--- src/rtl/neopixel_pkg.sv ---
// Shared NeoPixel timing constants and receiver state encoding.
// The transmitter derives its pulse widths from the same nanosecond figures.
package neopixel_pkg;

    localparam int CLK_HZ  = 32_000_000;
    localparam int COLOR_W = 24;

    localparam int T0H_NS     = 400;
    localparam int T1H_NS     = 800;
    localparam int BIT_NS     = 1250;
    localparam int THRESH_NS  = 600;
    localparam int MAX_HIGH_NS = 2000;
    localparam int RESET_NS   = 50_000;

    function automatic int ns_to_cycles(input int ns);
        return (ns * (CLK_HZ / 1_000_000)) / 1000;
    endfunction

    localparam int THRESH_CYCLES_DEF   = ns_to_cycles(THRESH_NS);
    localparam int MAX_HIGH_CYCLES_DEF = ns_to_cycles(MAX_HIGH_NS);
    localparam int RESET_CYCLES_DEF    = ns_to_cycles(RESET_NS);
    localparam int CNT_W_DEF           = 11;

    typedef enum logic [2:0] {
        WAIT_GAP,
        IDLE,
        HIGH,
        LOW,
        PASS
    } rx_state_t;

endpackage

--- src/rtl/sync_edge.sv ---
// Two-flop synchronizer for an asynchronous pin with rise/fall strobes
// derived from the synchronized level.
module sync_edge (
    input  logic clk,
    input  logic rst_n,
    input  logic din,
    output logic s_din,
    output logic rise,
    output logic fall
);

    logic meta_reg;
    logic sync_reg;
    logic prev_reg;

    always_ff @(posedge clk or negedge rst_n) begin
        if (!rst_n) begin
            meta_reg <= 1'b0;
            sync_reg <= 1'b0;
            prev_reg <= 1'b0;
        end else begin
            meta_reg <= din;
            sync_reg <= meta_reg;
            prev_reg <= sync_reg;
        end
    end

    assign s_din = sync_reg;
    assign rise  = sync_reg & ~prev_reg;
    assign fall  = ~sync_reg & prev_reg;

endmodule

--- src/rtl/neopixel_rx.sv ---
// WS2812-style one-wire receiver: decodes the first 24 bits of a frame into
// color and forwards the rest of the frame on dout until the latch gap.
module neopixel_rx
    import neopixel_pkg::*;
#(
    parameter int THRESH_CYCLES   = THRESH_CYCLES_DEF,
    parameter int MAX_HIGH_CYCLES = MAX_HIGH_CYCLES_DEF,
    parameter int RESET_CYCLES    = RESET_CYCLES_DEF,
    parameter int CNT_W           = CNT_W_DEF
) (
    input  logic               CLK,
    input  logic               reset_n,
    input  logic               din,
    output logic [COLOR_W-1:0] color,
    output logic               color_valid,
    output logic               dout,
    output logic               frame_active,
    output logic               error
);

    localparam int BIT_CNT_W = $clog2(COLOR_W + 1);
    localparam logic [CNT_W-1:0]     THRESH_C   = CNT_W'(THRESH_CYCLES);
    localparam logic [CNT_W-1:0]     MAX_HIGH_C = CNT_W'(MAX_HIGH_CYCLES);
    localparam logic [CNT_W-1:0]     GAP_C      = CNT_W'(RESET_CYCLES);
    localparam logic [BIT_CNT_W-1:0] LAST_BIT   = BIT_CNT_W'(COLOR_W - 1);

    logic s_din;
    logic s_rise;
    logic s_fall;

    sync_edge u_sync (
        .clk   (CLK),
        .rst_n (reset_n),
        .din   (din),
        .s_din (s_din),
        .rise  (s_rise),
        .fall  (s_fall)
    );

    rx_state_t            state_reg;
    logic [CNT_W-1:0]     cnt_reg;
    logic [CNT_W-1:0]     run_len;
    logic [BIT_CNT_W-1:0] bit_cnt_reg;
    logic [COLOR_W-1:0]   shadow_reg;
    logic                 bit_val;
    logic                 gap_seen;
    logic                 overflow;

    // run_len is the length of the current s_din level including this cycle;
    // on a falling edge cnt_reg therefore still holds the completed high width.
    always_comb begin
        if (s_rise || s_fall) begin
            run_len = CNT_W'(1);
        end else if (&cnt_reg) begin
            run_len = cnt_reg;
        end else begin
            run_len = cnt_reg + CNT_W'(1);
        end
    end

    assign bit_val  = (cnt_reg >= THRESH_C);
    assign gap_seen = !s_din && (run_len >= GAP_C);
    assign overflow = s_din && (run_len > MAX_HIGH_C);

    always_ff @(posedge CLK or negedge reset_n) begin
        if (!reset_n) begin
            state_reg    <= WAIT_GAP;
            cnt_reg      <= '0;
            bit_cnt_reg  <= '0;
            shadow_reg   <= '0;
            color        <= '0;
            color_valid  <= 1'b0;
            dout         <= 1'b0;
            frame_active <= 1'b0;
            error        <= 1'b0;
        end else begin
            cnt_reg     <= run_len;
            color_valid <= 1'b0;
            error       <= 1'b0;
            dout        <= 1'b0;
            case (state_reg)
                WAIT_GAP: begin
                    frame_active <= 1'b0;
                    bit_cnt_reg  <= '0;
                    if (gap_seen) begin
                        state_reg <= IDLE;
                    end
                end
                IDLE: begin
                    if (s_rise) begin
                        state_reg    <= HIGH;
                        frame_active <= 1'b1;
                        bit_cnt_reg  <= '0;
                    end
                end
                HIGH: begin
                    if (s_fall) begin
                        shadow_reg  <= {shadow_reg[COLOR_W-2:0], bit_val};
                        bit_cnt_reg <= bit_cnt_reg + BIT_CNT_W'(1);
                        if (bit_cnt_reg == LAST_BIT) begin
                            color       <= {shadow_reg[COLOR_W-2:0], bit_val};
                            color_valid <= 1'b1;
                            state_reg   <= PASS;
                        end else begin
                            state_reg <= LOW;
                        end
                    end else if (overflow) begin
                        error        <= 1'b1;
                        frame_active <= 1'b0;
                        state_reg    <= WAIT_GAP;
                    end
                end
                LOW: begin
                    if (s_rise) begin
                        state_reg <= HIGH;
                    end else if (gap_seen) begin
                        error        <= (bit_cnt_reg != '0);
                        frame_active <= 1'b0;
                        state_reg    <= IDLE;
                    end
                end
                PASS: begin
                    if (gap_seen) begin
                        frame_active <= 1'b0;
                        state_reg    <= IDLE;
                    end else begin
                        dout <= s_din;
                    end
                end
                default: begin
                    state_reg <= WAIT_GAP;
                end
            endcase
        end
    end

endmodule

--- config.mk ---
export PLATFORM = ihp-sg13g2
export DESIGN_NAME = neopixel_rx
export DESIGN_NICKNAME = d
export VERILOG_FILES = /design/src/rtl/neopixel_pkg.sv /design/src/rtl/sync_edge.sv /design/src/rtl/neopixel_rx.sv
export SDC_FILE = /design/constraint.sdc
export NUM_CORES = 1
export LEC_CHECK = 0
export BUFFER_PORTS_ARGS = -buffer_cell sg13g2_buf_4
export CAP_MARGIN = 20
export CORE_UTILIZATION = 30
export DETAILED_ROUTE_END_ITERATION = 12
export GPL_TIMING_DRIVEN = 0
export MAX_ROUTING_LAYER = Metal4
export PLACE_DENSITY = 0.45
export SLEW_MARGIN = 20
export SYNTH_ARGS = -nofsm -noshare
export SYNTH_HDL_FRONTEND = slang
export SYNTH_HIERARCHICAL = 1
export SYNTH_SLANG_ARGS = --single-unit
--- constraint.sdc ---
create_clock -name CLK -period 2.5 [get_ports CLK]
set_clock_uncertainty 0.1 [all_clocks]
set_input_delay 0.25 -clock CLK [delete_from_list [all_inputs] [get_ports CLK]]
set_output_delay 0.25 -clock CLK [all_outputs]
set_load 0.03 [all_outputs]
==> results of run 1 <==
==> stage by stage <==
stage / power (mW) / worst slack [ns] / cells / util
2_1_floorplan: 1.64 / 1.24 / 242 / -
3_3_place_gp: 1.66 / 1.02 / 272 / 0.335
3_5_place_dp: 1.66 / 0.736 / 290 / 0.342
4_1_cts: 2.48 / 0.733 / 315 / 0.367
5_1_grt: 2.54 / 0.595 / 315 / 0.367
6_report: 2.46 / 0.758 / 315 / 0.367
==> kinds of logic (layout without fill, tap and decap cells) <==
| family | Yosys count | after routing | synth area share |
|---|---|---|---|
| flops | 73 | 73 | 0.638 |
| simple gates | 71 | 71 | 0.122 |
| mux | 46 | 46 | 0.149 |
| compound gates | 36 | 36 | 0.0615 |
| buf+inv | 12 | 85 | 0.0194 |
| xor+xnor | 4 | 4 | 0.0104 |
==> cells in the mapped netlist <==
cell type | count | area [sq um]
a21o_1 | 3 | 38.1
a21oi_1 | 21 | 191
a221oi_1 | 1 | 14.5
a22oi_1 | 1 | 10.8
and2_1 | 5 | 45.4
and3_1 | 4 | 50.8
and3_2 | 1 | 12.7
and4_1 | 3 | 43.5
and4_2 | 1 | 16.3
buf_1 | 5 | 36.3
buf_2 | 2 | 18.1
buf_4 | 1 | 14.5
buf_8 | 1 | 23.6
dfrbpq_1 | 73 | 3580
inv_1 | 3 | 16.3
mux2_1 | 46 | 835
nand2_1 | 8 | 58.1
nand2b_1 | 5 | 45.4
nand2b_2 | 1 | 14.5
nand3_1 | 8 | 72.6
nand3b_1 | 1 | 12.7
nand4_1 | 1 | 10.9
nor2_1 | 13 | 94.3
nor2b_1 | 5 | 45.4
nor2b_2 | 1 | 12.7
nor3_1 | 5 | 45.4
nor4_1 | 1 | 10.9
nor4_2 | 1 | 21.8
o21ai_1 | 10 | 90.7
or2_1 | 5 | 45.4
or3_1 | 2 | 25.4
xnor2_1 | 2 | 29.0
xor2_1 | 2 | 29.0
==> cells in the final DEF (no fill, tap or decap), types with 10 or more instances in the layout <==
cell type,netlist,routed
nor2_1,13,13
a21oi_1,21,21
dfrbpq_1,73,73
inv_1,3,10
buf_4,1,32
o21ai_1,10,10
buf_1,5,23
mux2_1,46,46
buf_8,1,17
==> path summary, 6_finish.rpt <==
kind,startpoint,end,slack [ns]
worst max-delay path,u_sync/s_din,color[20],0.76
worst min-delay path,u_sync/meta_reg,u_sync/s_din,0.09
worst max register to register,u_sync/s_din,color[20],0.76
worst min register to register,u_sync/meta_reg,u_sync/s_din,0.09
max in group asynchronous,reset_n,color[23],1.77
min in group asynchronous,reset_n,bit_cnt_reg[1],0.17
==> area by class of cell <==
class	instances	area share
sequential	73	0.540
inverter	3	0.00247
buffer	9	0.0140
clock buffer	17	0.0592
clock inverter	7	0.00576
timing repair buffer	49	0.0880
multi-input combinational	157	0.290
==> report_power, final <==
part / switching (mW) / internal, mW
clock: 0.317 / 0.490
sequential: 0.00923 / 1.59
combinational: 0.0283 / 0.0166
total: 0.354 / 2.10
==> metal layers <==
| metal | track usage | vias up | part of all wire |
|---|---|---|---|
| Metal5 | - | - | 0 |
| Metal3 | 0.0783 | 12 | 0.48 |
| Metal4 | 0 | 0 | 0.0023 |
| Metal2 | 0.104 | 914 | 0.52 |
| Metal1 | - | 1057 | - |
==> what timing repair did <==
item	CTS	global route
endpoints found under the hold margin	1	0
setup buffers	0	0
hold buffers	1	0
==> flow_summary.toml, run 1 <==
[clock_network]
cts_root_buffer = "buf_4"
path_clk_slew_ns = 0.03
clockBufferDepth = 2
clk_latency_ns = 0.33
clock_sinks = 73
postCtsResizedCells = 0
cts_tree = "done"
cts_buffers = 17
h-tree-depth = 4

[placed_design]
dp_hpwl_mm = 6.36
postPlaceCellArea_sq_mm = 0.00617
port_buffers = 30
globalplace.congestion = 0.551

[route]
first_iter_violations = 100
wl_metal2_mm = 4.54
drt_first_pass_iters = 6
wl_metal3_mm = 4.23
route.metal4.wl_um = 20
vias = 1983
ant_nets = 0
wirelength_mm = 8.79
wl_per_cell_um = 27.9
drc_errors = 0
vias_per_cell = 6.30

[critical_path]
cp_data_arrival_time_ns = 1.86
critPathCaptureType = "register"
critPathTopFamily = "simple AND/OR/NAND/NOR gates"
path_cells = "nor2b_1, nand2b_1, nor2_1, and3_1, buf_2, buf_8, buf_1, mux2_1"
rr_worst_depth = 8
cpPeakStageDelay_ns = 0.23
path_class = "register to register"
required_ns = 2.61
crit_fanout = 8
path_buf_inv = 3
start_kind = "register"
worst-path-stages = 8
crit_slowest_cell = "dfrbpq_1"

[sta]
period_needed_ns = 1.74
period_share = 0.697
slew_viol_final = 0
worst_slew_pin_slew_ns = 0.282
holdWs_ns = 0.0935
rsz0062_at_grt = "false"
hold_viol = 0
fin_tns_setup_ns = 0
drv_fanout = 1
slew_headroom = 0.888
fmax_mhz = 574
setup_viol = 0

[die]
tap_cells = 0
io_pins = 31
initial_core_util = 0.311
row_count = 35
die-area_sq_mm = 0.0295
core_area_sq_mm = 0.0180
die_w_um = 172
fp.dieH_um = 172

[run_status]
outcome = "complete, but fails checks"
violations = "max-fanout violations"

[finish]
nets = 313
seq_area_sq_mm = 0.00358
fillers = 1127
final_area_sq_mm = 0.00662
largest_reg_flops = 24
diodes = 0
synthToLayoutAreaGrowth_pct = 18.1
multiInputGateArea_sq_mm = 0.00192
layout-drive-gt1-share = 0.178

[synth]
synth_fp_nets = 245
syn_area_sq_mm = 0.00561
seq_area_frac_synth = 0.638
syn_inst = 242
avgSynthCellArea_sq_um = 23.2
synthDistinctLibCells = 33
ys_ff_latch = 73
yosysWarnings = 4

[global_route]
grt_pass1_vias = 2259
antenna_found_initial = 0
grt_overflow_total = 0
grt_use_total = 0.0623
grt_max_degree = 17
grt_first_pass_wirelength_mm = 14.5

[hold_path]
holdPathStages = 0
hold_path_class = "register to register"

[pwr]
vdd_drop_max_v = 0.00322
p_leak_nw = 753
power_density_mw_per_mm2 = 371

[job]
cap_violations = 0
(Power assumes the default switching activity.)
==> run 2, diff against run 1 <==
Settings changed: ABC_AREA set to 1, PLACE_DENSITY 0.45 to 0.47.
Clock period 2.5 ns to 1.5 ns, I/O delays scaled along.
==> flow_summary.toml, run 2 <==
[route]
first_iter_violations = 58
wl_per_cell_um = 22.1
vias_per_cell = 5.33
highest_layer = "Metal4"
wl_metal3_mm = 4.57
drc_errors = 0
drt_first_pass_iters = 4
route.metal4.wl_um = 29
ant_nets = 0
wl_metal2_mm = 5.54
vias = 2448
wirelength_mm = 10.1

[clock_network]
cts_buffers = 17
clk_latency_ns = 0.34
cts_tree = "done"
cts_root_buffer = "buf_4"
path_clk_slew_ns = 0.03
clockBufferDepth = 2
clock_sinks = 73
h-tree-depth = 4

[global_route]
grt_use_total = 0.0667
grt_pass1_vias = 2634
grt_overflow_total = 0
antenna_found_initial = 0
grt_first_pass_wirelength_mm = 16.4
grt_max_degree = 17

[synth]
synth_area_leader_cell = "dfrbpq_1"
synth_top_flop_cell = "dfrbpq_1"
seq_area_frac_synth = 0.618
synth.most_common_cell = "nand2_1"
synth_fp_nets = 350
yosysTopAreaCellShare = 0.618
ys_ff_latch = 73
synth_top_cells_by_count = "nand2_1 (81), dfrbpq_1 (73), o21ai_1 (51), inv_1 (50), nor2_1 (21)"
netlist_top_cells_area = "dfrbpq_1 (62%), nand2_1 (10%), o21ai_1 (8.0%)"
avgSynthCellArea_sq_um = 16.7
synthXorXnorAreaFrac = 0.0125
syn_area_sq_mm = 0.00579
yosys-mux-area-fraction = 0.00627
synth_compound_area_frac = 0.0940
syn_inst = 347
synth_comb_area_leader = "simple AND/OR/NAND/NOR gates"
yosysWarnings = 4
synthDistinctLibCells = 25
yosys.area_share.simple = 0.204

[die]
row_count = 36
fp.dieH_um = 174
io_pins = 31
core_area_sq_mm = 0.0188
initial_core_util = 0.308
die-area_sq_mm = 0.0302
tap_cells = 0
die_w_um = 174

[sta]
setup_ws_ns = -0.227
period_needed_ns = 1.73
fmax_mhz = 579
period_share = 1.15
worst_slew_pin_slew_ns = 0.275
setup_viol = 5
slew_headroom = 0.890
drv_fanout = 1
fin_tns_setup_ns = -0.866
slew_viol_final = 0
hold_viol = 0
rsz0062_at_grt = "true"

[hold_path]
hold_path_class = "primary input to asynchronous set/reset pin"

[critical_path]
start_kind = "register"
rr_worst_depth = 17
critPathCaptureType = "register"
critPathMostFrequentCell = "nand2_2"
r2r_slack_ns = -0.23
cp_data_arrival_time_ns = 1.85
critPathTopFamily = "simple AND/OR/NAND/NOR gates"
path_class = "register to register"
required_ns = 1.62
path_cells = "nand2_2, nor3_2, nand4_1, nor3_2, nand3_1, buf_4, buf_16, nand2_2, nand2_2, nand2_2, or2_2, buf_2, a21oi_2, nor2_2, nand2_1, nand2_1, nand2_1"
path_buf_inv = 3
reg2reg_to = "frame_active"
cpPeakStageDelay_ns = 0.19
r2r_start = "cnt_reg[0]"
crit_slowest_cell = "dfrbpq_2"
crit_fanout = 8

[finish]
fin_util = 0.389
layout-drive-gt1-share = 0.248
most-common-layout-cells = "nand2_1 (68), dfrbpq_1 (67), inv_1 (56)"
final_common_cell = "nand2_1"
nets = 449
fillers = 1201
instances_no_fill = 459
largest_reg_flops = 24
diodes = 0
synthToLayoutAreaGrowth_pct = 26.3

[pwr]
power_density_mw_per_mm2 = 575
vdd_drop_max_v = 0.00649
p_leak_nw = 756

[placed_design]
placed_cells = 402
dp_hpwl_mm = 7.39
globalplace.congestion = 0.567
port_buffers = 30

[job]
cap_violations = 0

[run_status]
violations = "max-fanout violations, negative setup slack"
outcome = "complete, but fails checks"
[run 2: cell types whose count changed after synthesis, moves of 8 or more]
cell | previous run | this run
nand2_1 | 8 | 81
inv_1 | 3 | 50
mux2_1 | 46 | 2
o21ai_1 | 10 | 51
a21oi_1 | 21 | 6
nand2_2 | 0 | 10
nor2_1 | 13 | 21
[run 2: cell families (layout without fill, tap and decap cells)]
family,count (synthesis),in the layout
AND/OR/NAND/NOR,144,144
flip-flops,73,73
buffers and inverters,64,176
AO/OA/AOI/OAI,59,59
XOR/XNOR,5,5
multiplexers,2,2
[run 2: power by group]
part           total, mW  switching (mW)  internal, mW
clock               1.43           0.551         0.877
sequential          2.67         0.00967          2.66
combinational      0.111          0.0717        0.0397
[run 2: worst reg2reg max path, stage by stage, from the launching register on]
cell	delay [ns]
dfrbpq_2	0.19
nand2_2	0.06
nor3_2	0.09
nand4_1	0.18
nor3_2	0.12
nand3_1	0.10
buf_4	0.11
buf_16	0.08
nand2_2	0.03
nand2_2	0.05
nand2_2	0.05
or2_2	0.11
buf_2	0.09
a21oi_2	0.07
nor2_2	0.07
nand2_1	0.05
nand2_1	0.04
nand2_1	0.04
[run 2: repair_timing]
action / in CTS / in global routing
gates resized for setup: 17 / 39
pin swaps: 13 / 12
hold endpoints to repair: 1 / 0
hold buffers: 1 / 0
setup buffers: 12 / 12
setup endpoints to repair: 51 / 53
gates cloned: 0 / 0
[run 2: metal layers]
metal,up-vias,track usage
Metal1,1365,-
Metal4,0,0
Metal3,10,0.0784
Metal5,-,-
Metal2,1073,0.118
[run 2: area by class of cell]
cell class | instances | area, sq um | area share
Multi-Input combinational cell | 210 | 1920 | 0.263
Clock inverter | 7 | 38.1 | 0.00521
Timing Repair Buffer | 80 | 924 | 0.126
Buffer | 11 | 92.5 | 0.0127
Sequential cell | 73 | 3590 | 0.490
Inverter | 53 | 299 | 0.0409
Clock buffer | 25 | 450 | 0.0615
[run 2: worst max path at each step]
stage	from	to	slack, ns	depth (start not counted)
6_report	cnt_reg[0]	frame_active	-0.23	17
5_1_grt	cnt_reg[3]	frame_active	-0.34	17
4_1_cts	cnt_reg[0]	frame_active	-0.32	18
3_5_place_dp	cnt_reg[0]	frame_active	-0.51	17
3_3_place_gp	u_sync/s_din	frame_active	-0.36	12
2_1_floorplan	cnt_reg[1]	frame_active	-0.11	17
[run 2: metrics by stage]
step | worst slack (ns) | hold WS, ns | total power [mW] | cell area (sq um)
2_1_floorplan | -0.107 | 0.0822 | 2.74 | 5800
3_3_place_gp | -0.365 | 0.0956 | 2.78 | 6230
3_5_place_dp | -0.513 | 0.0975 | 2.79 | 6420
4_1_cts | -0.319 | 0.0338 | 4.24 | 7060
5_1_grt | -0.340 | 0.0391 | 4.34 | 7310
6_report | -0.227 | 0.0340 | 4.21 | 7310
==> run 3, diff against run 2 <==
Settings changed: CORE_UTILIZATION 30 to 52, PLACE_DENSITY 0.47 to 0.75.
==> flow_summary.toml, run 3 (synthesis gave the netlist of run 2 again) <==
[finish]
seq_area_sq_mm = 0.00359
nets = 445
synthToLayoutAreaGrowth_pct = 25.1
instances_no_fill = 455
fillers = 514
diodes = 0
layout-drive-gt1-share = 0.242
largest_reg_flops = 24
multiInputGateArea_sq_mm = 0.00192
most-common-layout-cells = "nand2_1 (68), dfrbpq_1 (68), inv_1 (55)"
final_area_sq_mm = 0.00724

[clock_network]
cts_buffers = 17
path_clk_slew_ns = 0.03
cts_tree = "done"
clockBufferDepth = 2
clock_sinks = 73
cts_root_buffer = "buf_4"
h-tree-depth = 4
clk_latency_ns = 0.33

[route]
vias_per_cell = 5.65
wl_per_cell_um = 21.2
first_iter_violations = 186
drc_errors = 0
drt_first_pass_iters = 4
wl_metal3_mm = 4.11
route.metal4.wl_um = 220
ant_nets = 0
vias = 2572
wirelength_mm = 9.65
wl_metal2_mm = 5.31

[critical_path]
critPathMostFrequentCell = "nand2_2"
startpoint = "cnt_reg[3]"
cpPeakStageDelay_ns = 0.19
r2r_start = "cnt_reg[3]"
cp_data_arrival_time_ns = 1.82
critPathCaptureType = "register"
crit_fanout = 8
path_class = "register to register"
required_ns = 1.62
path_buf_inv = 3
path_cells = "inv_2, nor3_2, nand4_1, nor3_2, nand3_1, buf_4, buf_16, nand2_2, nand2_2, nand2_2, or2_2, nand2_2, nand2_2, nand2_2, nor2_2, nand2_1, nand2_1, nand2_1"
start_kind = "register"
critPathTopFamily = "simple AND/OR/NAND/NOR gates"
crit_slowest_cell = "dfrbpq_2"

[pwr]
vdd_drop_max_v = 0.00500
p_sw_mw = 0.622
internal_power_mw = 3.58
p_leak_nw = 267
switching_share = 0.148
clkPwrFrac = 0.336
power_density_mw_per_mm2 = 580
pwr-share-comb = 0.028
seqPwrFrac = 0.636

[hold_path]
hold_path_class = "primary input to asynchronous set/reset pin"

[job]
cap_violations = 0

[die]
row_count = 27
die_w_um = 141
fp.dieH_um = 141
tap_cells = 0
initial_core_util = 0.540
core_area_sq_mm = 0.0107
io_pins = 31
die-area_sq_mm = 0.0197

[global_route]
antenna_found_initial = 0
grt_pass1_vias = 2657
grt_first_pass_wirelength_mm = 15.8
grt_max_degree = 17
grt_overflow_total = 0
grt_use_total = 0.0988

[run_status]
outcome = "complete, but fails checks"
violations = "max-fanout violations, negative setup slack"

[sta]
hold_viol = 0
worst_slew_pin_slew_ns = 0.311
drv_fanout = 1
fmax_mhz = 590
period_needed_ns = 1.70
holdWs_ns = 0.0507
setup_viol = 5
rsz0062_at_grt = "true"
slew_headroom = 0.876
setup_ws_ns = -0.196
slew_viol_final = 0
period_share = 1.13

[placed_design]
dpl_worst_slack_ns = -0.482
postPlaceCellArea_sq_mm = 0.00642
placed_cells = 402
port_buffers = 30
globalplace.congestion = 0.569
dp_hpwl_mm = 6.84
run 3: through the flow:
step,total power [mW],TNS [ns],utilization
CTS,4.20,-1.92,0.664
global route,4.32,-1.88,0.675
detailed placement,2.79,-5.46,0.598
finish,4.20,-0.664,0.675
global placement,2.77,-1.00,0.581
floorplan,2.74,-0.171,-
run 3: final cells by class:
class	instances	share of cell area
Buffer	11	0.0123
Clock buffer	25	0.0621
Clock inverter	7	0.00526
Inverter	53	0.0411
Multi-Input combinational cell	210	0.265
Sequential cell	73	0.495
Timing Repair Buffer	76	0.119
run 3: final timing paths:
check	to	slack, ns	cells past startpoint
setup / recovery	frame_active	-0.20	18
setup reg to reg	frame_active	-0.20	18
min in group CLK	u_sync/s_din	0.09	0
max in group asynchronous	color[12]	0.89	3
hold reg to reg	u_sync/s_din	0.09	0
hold / removal	shadow_reg[3]	0.05	2
run 3: worst reg2reg max path: cells and delay by family, from the launching register on:
kind,cells,stage delay (ns)
buffers and inverters,3,0.23
flip-flops,1,0.19
AND/OR/NAND/NOR,15,1.06
run 3: repair_timing:
item | 4_1_cts | 5_1_grt
hold buffers | 1 | 0
setup buffers | 18 | 7
cloned | 0 | 0
hold endpoints to repair | 1 | 0
gates resized for setup | 17 | 27
setup endpoints to repair | 53 | 50
pin swaps | 13 | 10
run 3: power groups by stage:
stage | Clock [mW] | Sequential (mW) | Combinational (mW)
3_5_place_dp | 0 | 2.69 | 0.0932
5_1_grt | 1.52 | 2.67 | 0.133
4_1_cts | 1.43 | 2.66 | 0.103
6_report | 1.41 | 2.67 | 0.119
3_3_place_gp | 0 | 2.69 | 0.0787
2_1_floorplan | 0 | 2.69 | 0.0460
run 3: routing by layer:
metal / vias up / part of all wire / global-route usage
Metal3: 46 / 0.43 / 0.109
Metal1: 1354 / - / -
Metal4: 0 / 0.023 / 0
Metal5: - / 0 / -
Metal2: 1172 / 0.55 / 0.184
